===== config.mk =====
export PLATFORM = ihp-sg13g2
export DESIGN_NAME = image_stream_tx_flat
export DESIGN_NICKNAME = d
export VERILOG_FILES = /design/src/rtl/image_stream_tx_pkg.sv /design/src/rtl/image_stream_tx_if.sv /design/src/rtl/pix_fifo2.sv /design/src/rtl/image_stream_tx.sv /design/src/flat_wrapper.sv
export SDC_FILE = /design/constraint.sdc
export NUM_CORES = 1
export LEC_CHECK = 0
export BUFFER_PORTS_ARGS = -buffer_cell sg13g2_buf_4
export CAP_MARGIN = 0
export CORE_ASPECT_RATIO = 0.6
export CORE_MARGIN = 24
export CORE_UTILIZATION = 45
export DETAILED_ROUTE_END_ITERATION = 8
export HOLD_SLACK_MARGIN = 0.03
export PLACE_DENSITY = 0.69
export SETUP_SLACK_MARGIN = 0.02
export SYNTH_ARGS = -nofsm -noshare
export SYNTH_HDL_FRONTEND = slang
export SYNTH_SLANG_ARGS = --single-unit
export TNS_END_PERCENT = 100

===== constraint.sdc =====
create_clock -name clk -period 2 [get_ports clk]
set_input_delay 0.1 -clock clk [delete_from_list [all_inputs] [get_ports clk]]
set_output_delay 0.1 -clock clk [all_outputs]
set_load 0.02 [all_outputs]

===== src/rtl/image_stream_tx_pkg.sv =====
// Shared defaults, FSM encoding and sizing helper for the image transmit path.
package image_stream_tx_pkg;

    localparam int IMG_WIDTH       = 410;
    localparam int IMG_HEIGHT      = 361;
    localparam int IMG_RESIZE_SIZE = 3;
    localparam int IMG_PIX_W       = 8;
    localparam int IMG_ADDR_W      = 18;

    // sof, eol, eof travel with every pixel
    localparam int FLAG_W = 3;

    typedef enum logic [1:0] {
        ST_IDLE   = 2'd0,
        ST_STREAM = 2'd1,
        ST_DRAIN  = 2'd2,
        ST_DONE   = 2'd3
    } state_e;

    function automatic int cnt_w(input int range);
        return (range > 1) ? $clog2(range) : 1;
    endfunction

endpackage


===== src/rtl/image_stream_tx_if.sv =====
// Valid/ready pixel stream with frame qualifiers; master drives pixels, slave drives ready.
interface image_stream_tx_if
    import image_stream_tx_pkg::*;
#(
    parameter int PIX_W = IMG_PIX_W
);

    logic [PIX_W-1:0] image_output;
    logic             out_valid;
    logic             out_ready;
    logic             sof;
    logic             eol;
    logic             eof;

    modport master (
        output image_output, out_valid, sof, eol, eof,
        input  out_ready
    );

    modport slave (
        input  image_output, out_valid, sof, eol, eof,
        output out_ready
    );

endinterface


===== src/rtl/pix_fifo2.sv =====
// Two-entry FIFO with occupancy count; push while full is accepted only alongside a pop.
module pix_fifo2 #(
    parameter int DW = 11
) (
    input  logic          clk,
    input  logic          rst_n,
    input  logic          push,
    input  logic [DW-1:0] din,
    input  logic          pop,
    output logic [DW-1:0] dout,
    output logic [1:0]    count
);

    logic [DW-1:0] mem_q [2];
    logic [DW-1:0] mem_d [2];
    logic          wr_ptr_q, wr_ptr_d;
    logic          rd_ptr_q, rd_ptr_d;
    logic [1:0]    count_q, count_d;
    logic          do_push, do_pop;

    always_comb begin
        do_pop   = pop && (count_q != 2'd0);
        do_push  = push && ((count_q != 2'd2) || do_pop);
        mem_d    = mem_q;
        wr_ptr_d = wr_ptr_q;
        rd_ptr_d = rd_ptr_q;
        if (do_push) begin
            mem_d[wr_ptr_q] = din;
            wr_ptr_d        = ~wr_ptr_q;
        end
        if (do_pop) begin
            rd_ptr_d = ~rd_ptr_q;
        end
        count_d = count_q + 2'(do_push) - 2'(do_pop);
    end

    always_ff @(posedge clk or negedge rst_n) begin
        if (!rst_n) begin
            mem_q    <= '{default: '0};
            wr_ptr_q <= 1'b0;
            rd_ptr_q <= 1'b0;
            count_q  <= 2'd0;
        end else begin
            mem_q    <= mem_d;
            wr_ptr_q <= wr_ptr_d;
            rd_ptr_q <= rd_ptr_d;
            count_q  <= count_d;
        end
    end

    assign dout  = mem_q[rd_ptr_q];
    assign count = count_q;

endmodule


===== src/rtl/image_stream_tx.sv =====
// Streams a buffered grayscale frame row-major, optionally nearest-neighbour upsampled,
// with a credit-limited read pipeline into a 2-entry FIFO.
module image_stream_tx
    import image_stream_tx_pkg::*;
#(
    parameter int WIDTH       = IMG_WIDTH,
    parameter int HEIGHT      = IMG_HEIGHT,
    parameter int RESIZE_SIZE = IMG_RESIZE_SIZE,
    parameter int PIX_W       = IMG_PIX_W,
    parameter int ADDR_W      = IMG_ADDR_W
) (
    input  logic              clk,
    input  logic              rst_n,
    input  logic              start,
    input  logic              scale,
    output logic              rd_en,
    output logic [ADDR_W-1:0] rd_addr,
    input  logic [PIX_W-1:0]  rd_data,
    output logic              busy,
    output logic              finish,
    image_stream_tx_if.master tx
);

    localparam int COL_W  = cnt_w(WIDTH);
    localparam int ROW_W  = cnt_w(HEIGHT);
    localparam int K_W    = cnt_w(RESIZE_SIZE);
    localparam int ENT_W  = PIX_W + FLAG_W;
    localparam int EOF_BIT = PIX_W;

    localparam logic [COL_W-1:0]  COL_LAST = COL_W'(WIDTH - 1);
    localparam logic [ROW_W-1:0]  ROW_LAST = ROW_W'(HEIGHT - 1);
    localparam logic [K_W-1:0]    K_UP     = K_W'(RESIZE_SIZE - 1);
    localparam logic [ADDR_W-1:0] ROW_STEP = ADDR_W'(WIDTH);

    state_e            state_q, state_d;
    logic              scale_q, scale_d;
    logic [COL_W-1:0]  col_q, col_d;
    logic [K_W-1:0]    kx_q, kx_d;
    logic [ROW_W-1:0]  row_q, row_d;
    logic [K_W-1:0]    ky_q, ky_d;
    logic [ADDR_W-1:0] row_base_q, row_base_d;
    logic              inflight_q, inflight_d;
    logic [FLAG_W-1:0] iflags_q, iflags_d;

    logic [K_W-1:0]    k_last;
    logic              rd_sof, rd_eol, rd_eof;
    logic [ENT_W-1:0]  fifo_din, fifo_dout;
    logic [1:0]        fifo_count;
    logic [2:0]        in_use;
    logic              credit_ok;
    logic              pop;

    assign k_last = scale_q ? K_UP : '0;

    // Qualifiers belong to the output pixel this read will become.
    assign rd_sof = (row_q == '0) && (ky_q == '0) && (col_q == '0) && (kx_q == '0);
    assign rd_eol = (col_q == COL_LAST) && (kx_q == k_last);
    assign rd_eof = rd_eol && (row_q == ROW_LAST) && (ky_q == k_last);

    assign pop    = tx.out_valid && tx.out_ready;
    assign in_use = {1'b0, fifo_count} + {2'b00, inflight_q};
    // A pop in this cycle frees a slot in time for the read issued now, which keeps 1 pixel/clk.
    assign credit_ok = (in_use < 3'd2) || pop;

    assign rd_en   = (state_q == ST_STREAM) && credit_ok;
    assign rd_addr = row_base_q + ADDR_W'(col_q);

    always_comb begin
        state_d    = state_q;
        scale_d    = scale_q;
        col_d      = col_q;
        kx_d       = kx_q;
        row_d      = row_q;
        ky_d       = ky_q;
        row_base_d = row_base_q;
        inflight_d = rd_en;
        iflags_d   = {rd_sof, rd_eol, rd_eof};

        unique case (state_q)
            ST_IDLE: begin
                if (start) begin
                    state_d    = ST_STREAM;
                    scale_d    = scale;
                    col_d      = '0;
                    kx_d       = '0;
                    row_d      = '0;
                    ky_d       = '0;
                    row_base_d = '0;
                end
            end
            ST_STREAM: begin
                if (rd_en) begin
                    if (kx_q == k_last) begin
                        kx_d = '0;
                        if (col_q == COL_LAST) begin
                            col_d = '0;
                            if (ky_q == k_last) begin
                                ky_d = '0;
                                if (row_q == ROW_LAST) begin
                                    row_d      = '0;
                                    row_base_d = '0;
                                end else begin
                                    row_d      = row_q + 1'b1;
                                    row_base_d = row_base_q + ROW_STEP;
                                end
                            end else begin
                                ky_d = ky_q + 1'b1;
                            end
                        end else begin
                            col_d = col_q + 1'b1;
                        end
                    end else begin
                        kx_d = kx_q + 1'b1;
                    end
                    if (rd_eof) begin
                        state_d = ST_DRAIN;
                    end
                end
            end
            ST_DRAIN: begin
                if (pop && fifo_dout[EOF_BIT]) begin
                    state_d = ST_DONE;
                end
            end
            ST_DONE: begin
                state_d = ST_IDLE;
            end
            default: begin
                state_d = ST_IDLE;
            end
        endcase
    end

    always_ff @(posedge clk or negedge rst_n) begin
        if (!rst_n) begin
            state_q    <= ST_IDLE;
            scale_q    <= 1'b0;
            col_q      <= '0;
            kx_q       <= '0;
            row_q      <= '0;
            ky_q       <= '0;
            row_base_q <= '0;
            inflight_q <= 1'b0;
            iflags_q   <= '0;
        end else begin
            state_q    <= state_d;
            scale_q    <= scale_d;
            col_q      <= col_d;
            kx_q       <= kx_d;
            row_q      <= row_d;
            ky_q       <= ky_d;
            row_base_q <= row_base_d;
            inflight_q <= inflight_d;
            iflags_q   <= iflags_d;
        end
    end

    // rd_data lands one cycle after rd_en, together with the flags captured at issue.
    assign fifo_din = {iflags_q, rd_data};

    pix_fifo2 #(
        .DW(ENT_W)
    ) u_fifo (
        .clk   (clk),
        .rst_n (rst_n),
        .push  (inflight_q),
        .din   (fifo_din),
        .pop   (pop),
        .dout  (fifo_dout),
        .count (fifo_count)
    );

    assign tx.out_valid    = (fifo_count != 2'd0);
    assign tx.image_output = tx.out_valid ? fifo_dout[PIX_W-1:0] : '0;
    assign tx.sof          = tx.out_valid && fifo_dout[ENT_W-1];
    assign tx.eol          = tx.out_valid && fifo_dout[ENT_W-2];
    assign tx.eof          = tx.out_valid && fifo_dout[EOF_BIT];

    assign busy   = (state_q != ST_IDLE);
    assign finish = (state_q == ST_DONE);

endmodule


===== src/flat_wrapper.sv =====
// flat-port wrapper written by rule: the top's interface ports become plain ports
module image_stream_tx_flat import image_stream_tx_pkg::*;
#(
    parameter int WIDTH       = IMG_WIDTH,
    parameter int HEIGHT      = IMG_HEIGHT,
    parameter int RESIZE_SIZE = IMG_RESIZE_SIZE,
    parameter int PIX_W       = IMG_PIX_W,
    parameter int ADDR_W      = IMG_ADDR_W
)
  (clk, rst_n, start, scale, rd_en, rd_addr, rd_data, busy, finish, tx_image_output, tx_out_valid, tx_sof, tx_eol, tx_eof, tx_out_ready);
  image_stream_tx_if #(.PIX_W(PIX_W)) tx_i ();
  input  logic clk;
  input  logic rst_n;
  input  logic start;
  input  logic scale;
  output logic rd_en;
  output logic [ADDR_W-1:0] rd_addr;
  input  logic [PIX_W-1:0] rd_data;
  output logic busy;
  output logic finish;
  output wire logic [$bits(tx_i.image_output)-1:0] tx_image_output;
  output wire logic [$bits(tx_i.out_valid)-1:0] tx_out_valid;
  output wire logic [$bits(tx_i.sof)-1:0] tx_sof;
  output wire logic [$bits(tx_i.eol)-1:0] tx_eol;
  output wire logic [$bits(tx_i.eof)-1:0] tx_eof;
  input wire logic [$bits(tx_i.out_ready)-1:0] tx_out_ready;
  assign tx_image_output = tx_i.image_output;
  assign tx_out_valid = tx_i.out_valid;
  assign tx_sof = tx_i.sof;
  assign tx_eol = tx_i.eol;
  assign tx_eof = tx_i.eof;
  assign tx_i.out_ready = tx_out_ready;
  image_stream_tx #(.WIDTH(WIDTH), .HEIGHT(HEIGHT), .RESIZE_SIZE(RESIZE_SIZE), .PIX_W(PIX_W), .ADDR_W(ADDR_W)) u_core (.clk(clk), .rst_n(rst_n), .start(start), .scale(scale), .rd_en(rd_en), .rd_addr(rd_addr), .rd_data(rd_data), .busy(busy), .finish(finish), .tx(tx_i));
endmodule

# [Yosys cells after proc, flatten, opt, wreduce, memory -nomap -nowiden]
# Index checks and enable logic that the tools add are counted.
[word_totals] in_bits=13 ff_bits=73 word_cells=117
[op_classes] reduce_logical=31 eq_ne=15 muxes=40 n_addsub=9 bitwise_logic=4 n_lt_le_gt_ge=4
[op_table] cell="$mux 18" n=6
[op_table] cell="$mux 9" n=9
[op_table] cell="$mux 11" n=4
[op_table] cell="$pmux 18 s2" n=1
[op_table] cell="$pmux 9 s2" n=2
[op_table] cell="$mux 2" n=12
[op_table] cell="$bwmux 22" n=1
[op_table] cell="$add 18x9->18" n=1
[op_table] cell="$add 18x9->18 const B" n=1
[op_table] cell="$add 9x1->9 const B" n=2
[op_table] cell="$eq 9x9->1 const B" n=2
[op_table] cell="$logic_not 9->1" n=2
[op_table] cell="$logic_and 1x1->1" n=15
[op_table] cell="$ne 2x1->1 const B" n=6
[op_table] cell="$demux 11 s1" n=1
[op_table] cell="$mux 8" n=1
[op_table] cell="$pmux 2 s2" n=2
[op_table] cell="$pmux 2 s4" n=1
[op_table] cell="$reduce_and 4->1" n=2
[op_table] cell="$logic_not 2->1" n=3
[op_table] cell="$reduce_and 6->1" n=1
[op_table] cell="$reduce_bool 2->1" n=3
[op_table] cell="$reduce_and 5->1" n=1
[op_table] cell="$add 2x1->2 const B" n=2
[op_table] cell="other kinds (15)" n=22

# [Depth between registers and ports, before layout]
# Gate-level depths: netlist of the first run.
[depth] word_depth=8 mapped_depth=10 depth_no_buf=6

# [By module]
# From an unflattened synthesis of the first run, not the netlist that was laid out.
[unflattened] hier_cells=546 hier_area_um2=8367.7
[by_module_without_submodules] module="image_stream_tx" n_inst=1 cells_each=464 area_per_inst_um2=6232.2 seq_area_each_um2=2253.5
[by_module_without_submodules] module="pix_fifo2" n_inst=1 cells_each=82 area_per_inst_um2=2135.5 seq_area_each_um2=1273.7

# [Worst setup path after synthesis of the first run]
# Ideal clock, no wire load.
[synth_path] kind="register to output" start="register u_core.row_base_q[12]" end="output rd_addr[17]" arrival_ns=1.461 path_slack_ns=0.439 path_buffers=4 stages_incl_launch_ff=11 cell_sequence="dfrbpq_1 buf_4 and4_1 buf_8 and4_1 buf_8 and2_1 buf_1 mux2_1 nor3_1 nand4_1"
[synth_via] elab_chain_len=1
[synth_lines] item="from (decl)" line_no="image_stream_tx.sv:41" source="logic [ADDR_W-1:0] row_base_q, row_base_d;"
[synth_lines] item="from (signal assigned)" line_no="image_stream_tx.sv:152" source="row_base_q <= row_base_d;"
[synth_lines] item="$add 18x9->18" line_no="image_stream_tx.sv:66" source="assign rd_addr = row_base_q + ADDR_W'(col_q);"
[synth_lines] item="to (decl)" line_no="flat_wrapper.sv:17" source="output logic [ADDR_W-1:0] rd_addr;"
# No other way between the ends.

# [Worst setup path in the final report of the first run]
[layout_path] start="register u_core.row_base_q[4]" end="output rd_addr[12]"
# Same word-level chain as after synthesis.

==> results.yml, run 1 <==
floorplan:
  nWellTaps: 0
  coreArea_mm2: 0.0196
  start_util_pct: 47.2
  die-area_mm2: 0.0370
  die_x_um: 233
  rows: 28
  fp.dieH_um: 159
  ios: 46
synthesis:
  ys_types: 33
  avgSynthCellArea_um2: 14.5
  synth.largest_area_cell: "dfrbpq_1"
  yosysMostFrequentCell: "o21ai_1"
  synth_common_cells: "o21ai_1, dfrbpq_1, nand2_1, a21oi_1, nor2_1"
  synthTopCellsByArea: "dfrbpq_1, o21ai_1, mux2_1, nand2_1, a21oi_1"
  ys_warn_count: 1
  netlist_area_mm2: 0.00922
  ys.flop_type: "dfrbpq_1"
  synth.ff_latch_count: 72
  netlist_instances: 637
  seq_area_frac_synth_pct: 38.2
  synth_top_area_share_pct: 38.2
  synthesis.nets: 650
cts:
  cts_root_buf: "buf_8"
  cts_tree: "built"
  ctsHtreeMaxLevel: 4
  clkSlewWorstSetupHoldPaths_ns: 0.03
  cts_made_buffers: 17
  clockBufferDepth: 2
  cts.sinks: 72
  clock_latency_ns: 0.29
setup_path:
  r2r_setup_slack_ns: 0.32
  arrival_ns: 1.76
  worst_r2r_startpoint: "u_core.col_q[6]"
  worstPathRequired_ns: 1.90
  endpoint_kind: "output pin"
  cp_max_fo: 7
  ff2ff_path_depth: 8
  crit_type: "reg2out"
  timing.rr.end: "u_core.row_q[8]"
  critPathLaunchType: "register"
place:
  hpwl_um: 15000
  gp_congestion: 0.467
  post-place-ws_ns: 0.169
  place_area_mm2: 0.00963
  io_buffers: 45
route:
  viasPerCell: 6.65
  drtIter0Drc: 325
  drt-pass1-iter-count: 5
  antenna_left: 0
  drt-total-wl_um: 19400
  vias: 4868
  avgRoutedWirePerCell_um: 26.5
  post-route-drc-count: 0
global_routing:
  grtUsagemetal4_pct: 0.152
  use_metal2_pct: 15.8
  gr-total-overflow: 0
  grt_max_degree: 17
  grt_pass1_vias: 4817
  grt_use_total_pct: 6.97
  grt_pass1_wl_um: 30900
  antenna_found_initial: 0
  top_usage_layer: "Metal2"
  grtUsagemetal3_pct: 12.2
power_and_ir_drop:
  ir_drop_uv: 7190
  p_seq_share_pct: 44.7
  power_frac_comb_pct: 26.1
  switching_share_pct: 25.8
  power_density_mw_per_mm2: 544
  intPower_uw: 4350
  clock_power_share_pct: 29.2
  p_leak_uw: 0.628
  netSwitchingPower_uw: 1510
timing:
  worstMarginPinSlew_ns: 0.449
  fin_ws_ns: 0.143
  setup-violations-final: 0
  timing.fmax_mhz: 539
  period_needed_ns: 1.86
  clock_skew_ns: 0.00426
  slew_headroom_pct: 82.1
  fin_crit_sh_pct: 92.8
  hold_violations: 0
  rsz0062_at_grt: "true"
  drv_fanout: 1
  setup-tns-final_ns: 0
  slew_violations: 0
hold_path:
  hp-class: "in2reg"
  whs_endpoint: "u_core.state_q[0]"
  min-delay-start: "start"
  hold_depth: 4
finish:
  fin_area_mm2: 0.0108
  n_antenna_cell: 0
  layout.nets: 739
  drive_gt1_share_pct: 11.5
  area_delta_synth_final_pct: 16.6
  final_util_pct: 55.0
outcome:
  violations: "max-fanout violations"
  status: "finished, violations left"
job:
  drv_cap: 0
==> flip-flops by register name, indices dropped and copies added, names as in the netlist, 2 cells and up <==
register	count
u_core.u_fifo.count	2
u_core.u_fifo.mem_q	22
u_core.row_base_q	17
u_core.iflags_q	3
u_core.ky_q	2
u_core.kx_q	2
u_core.col_q	9
u_core.row_q	9
u_core.state_q	2
==> metrics by stage <==
step	instances	power (uW)	hold WS, ns
2_1_floorplan	637	3610	0.197
3_3_place_gp	682	4070	0.283
3_5_place_dp	682	4120	0.285
4_1_cts	723	5860	0.0661
5_1_grt	732	6120	0.0743
6_report	732	5860	0.0778
==> metal layers <==
layer | wire length, um | share of wire, % | vias up
Metal1 | - | - | 2440
Metal5 | 186 | 0.96 | -
Metal3 | 9110 | 47 | 189
Metal4 | 823 | 4.2 | 13
Metal2 | 9270 | 48 | 2226
==> power by group through the flow <==
stage          Combinational (uW)  Clock [uW]  Sequential [uW]
3_3_place_gp                 1460           0             2600
5_1_grt                      1670        1800             2650
4_1_cts                      1520        1740             2610
6_report                     1530        1710             2620
3_5_place_dp                 1490           0             2620
2_1_floorplan                1100           0             2510
==> final cells by class <==
type                    instances  area [um^2]
multi-input cells             474         4840
repair buffers                138         1460
clock buffers                  17          749
flip-flops and latches         72         3530
fillers                      1045         8800
clock inverters                 8         43.5
inverters                      23          125
==> kinds of logic (layout without fill, tap and decap cells) <==
family	count (synthesis)	count (layout)	share of synthesized area, %
compound gates	161	161	17.0
mux	31	31	6.10
simple gates	261	261	25.9
xor+xnor	21	21	3.31
buf+inv	91	186	9.42
flops	72	72	38.2
==> worst max-delay path: stages, from the launching register on <==
cell      delay (ns)
dfrbpq_1        0.25
nor2_2          0.16
nor4_2          0.09
a221oi_1        0.20
buf_2           0.16
buf_1           0.08
buf_1           0.10
nand3_1         0.10
o21ai_1         0.11
or3_1           0.13
buf_4           0.11
==> timing repair <==
item                       CTS  global route
hold buffers                11             0
setup buffers                5             9
pin swaps                    4             7
setup endpoints to repair    9            10
hold endpoints to repair    23             0
gates resized for setup      4            13
==> layout by cell type (no fill, tap or decap), drive strengths merged <==
cell type      n
nand4         14
nand3         29
and3           7
and2          16
inv           31
a21o          13
or2            7
nor2          45
nor3          10
nor4          11
buf          144
xor2           8
a21oi         50
nor2b          9
nand3b         9
nand2         64
a22oi          9
or4            4
o21ai         82
dlygate4sd3   11
xnor2         13
and4           8
dfrbpq        72
mux2          31
or3            4
a221oi         7
nand2b        24
==> how the worst max path moves through the flow <==
stage	end	from	slack (ns)	cells past startpoint
5_1_grt	rd_addr[15]	u_core.row_base_q[4]	0.005	10
6_report	rd_addr[12]	u_core.row_base_q[4]	0.14	10
2_1_floorplan	rd_addr[17]	u_core.row_base_q[12]	0.44	10
3_5_place_dp	rd_addr[16]	u_core.col_q[5]	0.17	10
4_1_cts	rd_addr[16]	u_core.col_q[3]	0.02	10
3_3_place_gp	rd_addr[16]	u_core.col_q[5]	0.27	10
No activity file was read; power rests on OpenSTA's default activity.
==> run 2: changes to the inputs <==
==> constraint.sdc (replaced) <==
create_clock -name clk -period 2 [get_ports clk]
set_input_delay 0.2 -clock clk [delete_from_list [all_inputs] [get_ports clk]]
set_output_delay 0.2 -clock clk [all_outputs]
set_load 0.02 [all_outputs]
==> run 2 against run 1 <==
The flow still finishes with violations (max-fanout violations). Sequential cell count is the same. Largest cell class unchanged. Core utilization is 0.093 points higher. Critical path type unchanged. Via count is 0.90% higher. Critical path depth is the same. Final area up 0.17%. Clock skew increased by 0.00062 ns. Setup slack worse by 0.035 ns. Maximum frequency is 1.9% lower.
==> results.yml, run 2 (same netlist as run 1, synthesis figures left out) <==
finish:
  seqCellArea_mm2: 0.00355
  fin_area_mm2: 0.0108
  final_util_pct: 55.1
  n_antenna_cell: 0
  drive_gt1_share_pct: 13.9
  multi_input_area_mm2: 0.00486
  area_delta_synth_final_pct: 16.8
  largest_registers: "u_core.u_fifo.mem_q x22, u_core.row_base_q x17"
  n_fill_cell: 1104
  regMostFlops: "u_core.u_fifo.mem_q"
  layout_common_cells: "o21ai_1, buf_1, nand2_1"
  largest_reg_flops: 22
  final_common_cell: "o21ai_1"
  layout.nets: 743
floorplan:
  coreArea_mm2: 0.0196
  rows: 28
  nWellTaps: 0
  start_util_pct: 47.2
  die_x_um: 233
  ios: 46
  die-area_mm2: 0.0370
  fp.dieH_um: 159
cts:
  ctsHtreeMaxLevel: 4
  cts.sinks: 72
  clockBufferDepth: 2
  clkSlewWorstSetupHoldPaths_ns: 0.03
  clock_latency_ns: 0.29
  holdBufCountCts: 0
  cts_root_buf: "buf_8"
  cts_tree: "built"
  cts_made_buffers: 17
route:
  vias: 4912
  antenna_left: 0
  drtIter0Drc: 343
  drt-total-wl_um: 19700
  avgRoutedWirePerCell_um: 26.8
  route.metal3.wl_um: 9410
  viasPerCell: 6.67
  wl_metal2_um: 9600
  drt-pass1-iter-count: 4
  post-route-drc-count: 0
  metal4_length_um: 719
setup_path:
  ff2ff_path_depth: 7
  critPathLaunchType: "register"
  worstPathRequired_ns: 1.80
  r2r_setup_slack_ns: 0.27
  cp_slowest_cell: "dfrbpq_2"
  arrival_ns: 1.69
  worst_r2r_startpoint: "u_core.row_base_q[1]"
  crit_chain: "xnor2_1, buf_2, nor4_2, a22oi_1, buf_2, buf_2, and4_1, nor4_2, nand4_1, buf_4"
  endpoint_kind: "output pin"
  crit_type: "reg2out"
  timing.rr.end: "u_core.row_base_q[12]"
  crit_path_max_incr_delay_ns: 0.21
  crit_path_frequent_cell: "buf_2"
  critPathBufInv: 4
  cp_max_fo: 5
  crit_family: "simple AND/OR/NAND/NOR gates"
timing:
  whs_ns: 0.101
  rsz0062_at_grt: "true"
  clock_skew_ns: 0.00488
  drv_fanout: 1
  period_needed_ns: 1.89
  setup-tns-final_ns: 0
  timing.fmax_mhz: 529
  setup-violations-final: 0
  hold_violations: 0
  slew_headroom_pct: 77.3
  worstMarginPinSlew_ns: 0.569
  fin_crit_sh_pct: 94.6
  slew_violations: 0
power_and_ir_drop:
  p_leak_uw: 0.615
  power_frac_comb_pct: 26.8
  p_seq_share_pct: 44.3
  switching_share_pct: 25.9
  power.total_uw: 5920
  intPower_uw: 4390
  clock_power_share_pct: 28.9
  power_density_mw_per_mm2: 550
  ir_drop_uv: 9190
  netSwitchingPower_uw: 1530
place:
  io_buffers: 45
  place_area_mm2: 0.00966
  gp_congestion: 0.470
  hpwl_um: 15100
global_routing:
  gr-total-overflow: 0
  grt_pass1_vias: 4832
  grt_max_degree: 17
  grt_use_total_pct: 7.02
  grt_pass1_wl_um: 31300
  antenna_found_initial: 0
outcome:
  status: "finished, violations left"
  violations: "max-fanout violations"
job:
  drv_cap: 0
hold_path:
  hp-class: "in2async"
==> run 2: worst max path at each step <==
stage                                from  slack [ns]          end  depth (start not counted)
floorplan           u_core.row_base_q[12]        0.34  rd_addr[17]                         10
global placement          u_core.col_q[3]        0.20  rd_addr[14]                          9
detailed placement        u_core.col_q[3]        0.07  rd_addr[14]                          9
CTS                  u_core.row_base_q[6]        0.02  rd_addr[14]                          9
global route              u_core.col_q[2]       -0.02  rd_addr[11]                          9
finish               u_core.row_base_q[5]        0.11  rd_addr[10]                         10
==> run 2: what timing repair did <==
item / CTS / global route
resized for setup: 8 / 28
setup endpoints to repair: 9 / 9
pin swaps: 4 / 18
setup buffers: 5 / 20
endpoints found under the hold margin: 0 / 0
==> run 2: layer usage <==
metal | share of wire [%] | global-route usage, % | vias up
Metal1 | - | - | 2452
Metal2 | 49 | 16.1 | 2280
Metal3 | 48 | 12.3 | 178
Metal4 | 3.6 | 0.152 | 2
Metal5 | 0.010 | 0 | -
==> run 2: per-stage QoR <==
stage / setup WS [ns] / instances
finish: 0.108 / 736
global route: -0.0179 / 736
CTS: 0.0244 / 716
detailed placement: 0.0683 / 686
global placement: 0.204 / 686
floorplan: 0.339 / 637
==> run 2: area by class of cell <==
type	count	share of cell area (%)
clock inverter	8	0.404
inverter	23	1.16
timing repair buffer	142	13.5
multi-input combinational	474	45.1
sequential	72	32.9
clock buffer	17	6.95
==> run 2: power by group through the flow <==
stage	logic, uW	registers (uW)	clock network [uW]
floorplan	1100	2510	0
global placement	1470	2600	0
detailed placement	1500	2620	0
CTS	1520	2610	1720
global route	1740	2650	1780
finish	1590	2620	1710
==> run 2: worst register-to-register path, delay by kind of cell (launching register included) <==
kind / cells / stage delay, ns
flops: 1 / 0.22
compound gates: 4 / 0.79
buf+inv: 2 / 0.34
simple gates: 1 / 0.25
==> run 3: changes to the inputs <==
--- a/config.mk
+++ b/config.mk
@@ -7,12 +7,14 @@
 export LEC_CHECK = 0
 export BUFFER_PORTS_ARGS = -buffer_cell sg13g2_buf_4
 export CAP_MARGIN = 0
+export CELL_PAD_IN_SITES_DETAIL_PLACEMENT = 1
+export CELL_PAD_IN_SITES_GLOBAL_PLACEMENT = 1
 export CORE_ASPECT_RATIO = 0.6
 export CORE_MARGIN = 24
-export CORE_UTILIZATION = 45
+export CORE_UTILIZATION = 43
 export DETAILED_ROUTE_END_ITERATION = 8
 export HOLD_SLACK_MARGIN = 0.03
-export PLACE_DENSITY = 0.69
+export PLACE_DENSITY = 0.83
 export SETUP_SLACK_MARGIN = 0.02
 export SYNTH_ARGS = -nofsm -noshare
 export SYNTH_HDL_FRONTEND = slang
==> constraint.sdc (replaced) <==
create_clock -name clk -period 1.7 [get_ports clk]
set_input_delay 0.17 -clock clk [delete_from_list [all_inputs] [get_ports clk]]
set_output_delay 0.17 -clock clk [all_outputs]
set_load 0.02 [all_outputs]
==> run 3 against run 2 <==
The run ends with max-fanout violations, negative setup slack unresolved. Die area grew 3.5%. Critical path type unchanged. Clock power grew 19%. First-iteration DRC count increased by 20%. Count of clock-buffer cells in the layout stayed put. Clock skew increased by 0.0056 ns. Via count up 12%. Critical endpoint is now rd_addr[17]. Non-clock buffer count increased by 34. Largest power group unchanged. Routed wire length rose by 32%. Sequential share of layout area shrank 1.4 points.
==> results.yml, run 3 (same netlist as run 1, synthesis figures left out) <==
floorplan:
  rows: 29
  die_x_um: 237
  ios: 46
  nWellTaps: 0
  coreArea_mm2: 0.0207
  fp.dieH_um: 161
  start_util_pct: 44.6
  die-area_mm2: 0.0383
global_routing:
  antenna_found_initial: 0
  gr-total-overflow: 0
  grt_max_degree: 17
  grt_pass1_vias: 5277
  grt_use_total_pct: 8.37
  grt_pass1_wl_um: 37400
power_and_ir_drop:
  power_frac_comb_pct: 28.9
  clock_power_share_pct: 28.3
  ir_drop_uv: 20000
  intPower_uw: 5200
  netSwitchingPower_uw: 2020
  power_density_mw_per_mm2: 642
  p_seq_share_pct: 42.8
  p_leak_uw: 0.573
  switching_share_pct: 28.0
cts:
  clockBufferDepth: 2
  clock_latency_ns: 0.30
  cts_tree: "built"
  cts_made_buffers: 17
  ctsHtreeMaxLevel: 4
  cts.sinks: 72
  holdBufCountCts: 0
  clkSlewWorstSetupHoldPaths_ns: 0.03
  cts_root_buf: "buf_8"
finish:
  final_util_pct: 54.5
  n_fill_cell: 1442
  drive_gt1_share_pct: 17.7
  largest_registers: "u_core.u_fifo.mem_q x22, u_core.row_base_q x17"
  regMostFlops: "u_core.u_fifo.mem_q"
  final_common_cell: "buf_1"
  final_cells: 770
  n_antenna_cell: 0
  layout.nets: 777
  layout_common_cells: "buf_1, o21ai_1, nand2_1"
  largest_reg_flops: 22
  area_delta_synth_final_pct: 22.1
route:
  drtIter0Drc: 413
  routed.top_layer: "Metal5"
  wl_metal2_um: 13500
  post-route-drc-count: 0
  vias: 5499
  antenna_left: 0
  drt-total-wl_um: 26100
  route.metal3.wl_um: 10900
  viasPerCell: 7.14
  drt-pass1-iter-count: 5
  avgRoutedWirePerCell_um: 33.9
  metal4_length_um: 1540
setup_path:
  crit_type: "reg2out"
  endpoint_kind: "output pin"
  arrival_ns: 1.74
  worstPathRequired_ns: 1.53
  cp_max_fo: 5
  critPathLaunchType: "register"
timing:
  slew_violations: 0
  hold_violations: 0
  fin_crit_sh_pct: 112
  drv_fanout: 1
  rsz0062_at_grt: "true"
  whs_ns: 0.0684
  setup-violations-final: 17
  timing.fmax_mhz: 523
  clock_skew_ns: 0.0105
  fin_ws_ns: -0.211
  worstMarginPinSlew_ns: 0.371
  slew_headroom_pct: 85.2
  period_needed_ns: 1.91
outcome:
  status: "finished, violations left"
  violations: "max-fanout violations, negative setup slack"
job:
  drv_cap: 0
place:
  dp_cells: 696
  gp_congestion: 0.449
  hpwl_um: 17200
  io_buffers: 45
hold_path:
  hp-class: "in2reg"
-- run 3: power groups by stage --
stage	clock [uW]	combinational (uW)	sequential (uW)
5_1_grt	2130	2230	3120
3_3_place_gp	0	1760	3060
4_1_cts	2030	1930	3080
3_5_place_dp	0	1840	3090
2_1_floorplan	0	1300	2950
6_report	2040	2090	3090
-- run 3: layout make-up --
| cell class | instances | area [um^2] | share of cell area [%] |
|---|---|---|---|
| clock buffer | 17 | 749 | 6.65 |
| clock inverter | 8 | 43.5 | 0.387 |
| inverter | 23 | 125 | 1.11 |
| timing repair buffer | 176 | 1880 | 16.7 |
| multi-input combinational | 474 | 4910 | 43.6 |
| sequential | 72 | 3550 | 31.5 |
-- run 3: what timing repair did --
action,4_1_cts,5_1_grt
endpoints found under the hold margin,0,0
pin swaps,29,24
gates resized for setup,37,35
endpoints found under the setup margin,23,44
cloned,0,0
setup buffers,31,27
-- run 3: layer usage --
metal   vias up  global-route usage (%)
Metal5        -                   0.110
Metal3      273                    12.6
Metal4       10                  0.0913
Metal1     2521                       -
Metal2     2695                    21.6
-- run 3: worst paths after layout --
path / slack [ns] / depth (start not counted) / from / endpoint
min reg2reg: 0.31 / 1 / u_core.u_fifo.wr_ptr_q / u_core.u_fifo.wr_ptr_q
max in group asynchronous: 1.05 / 3 / rst_n / u_core.col_q[8]
max: -0.21 / 9 / u_core.col_q[5] / rd_addr[17]
min in group asynchronous: 0.10 / 1 / rst_n / u_core.row_q[4]
min: 0.07 / 2 / rd_data[0] / u_core.u_fifo.mem_q[11]
max reg2reg: -0.03 / 10 / u_core.col_q[3] / u_core.row_base_q[11]
-- run 3: worst max-delay path, cell delays in order, from the launching register on --
cell      delay (ns)
dfrbpq_2        0.20
xnor2_1         0.11
buf_2           0.12
nor4_2          0.19
a21oi_2         0.14
and2_2          0.18
buf_2           0.11
mux2_1          0.14
nand4_1         0.13
buf_4           0.12
-- run 3: through the flow --
stage               power [uW]  setup TNS (ns)  instance area, um^2  setup slack (ns)
floorplan                 4250               0                 9220            0.0690
global placement          4820               0                 9770             0.132
detailed placement        4930               0                 9770          0.000409
CTS                       7030           -1.15                11000            -0.122
global route              7490           -4.41                11300            -0.379
finish                    7230           -1.79                11300            -0.211
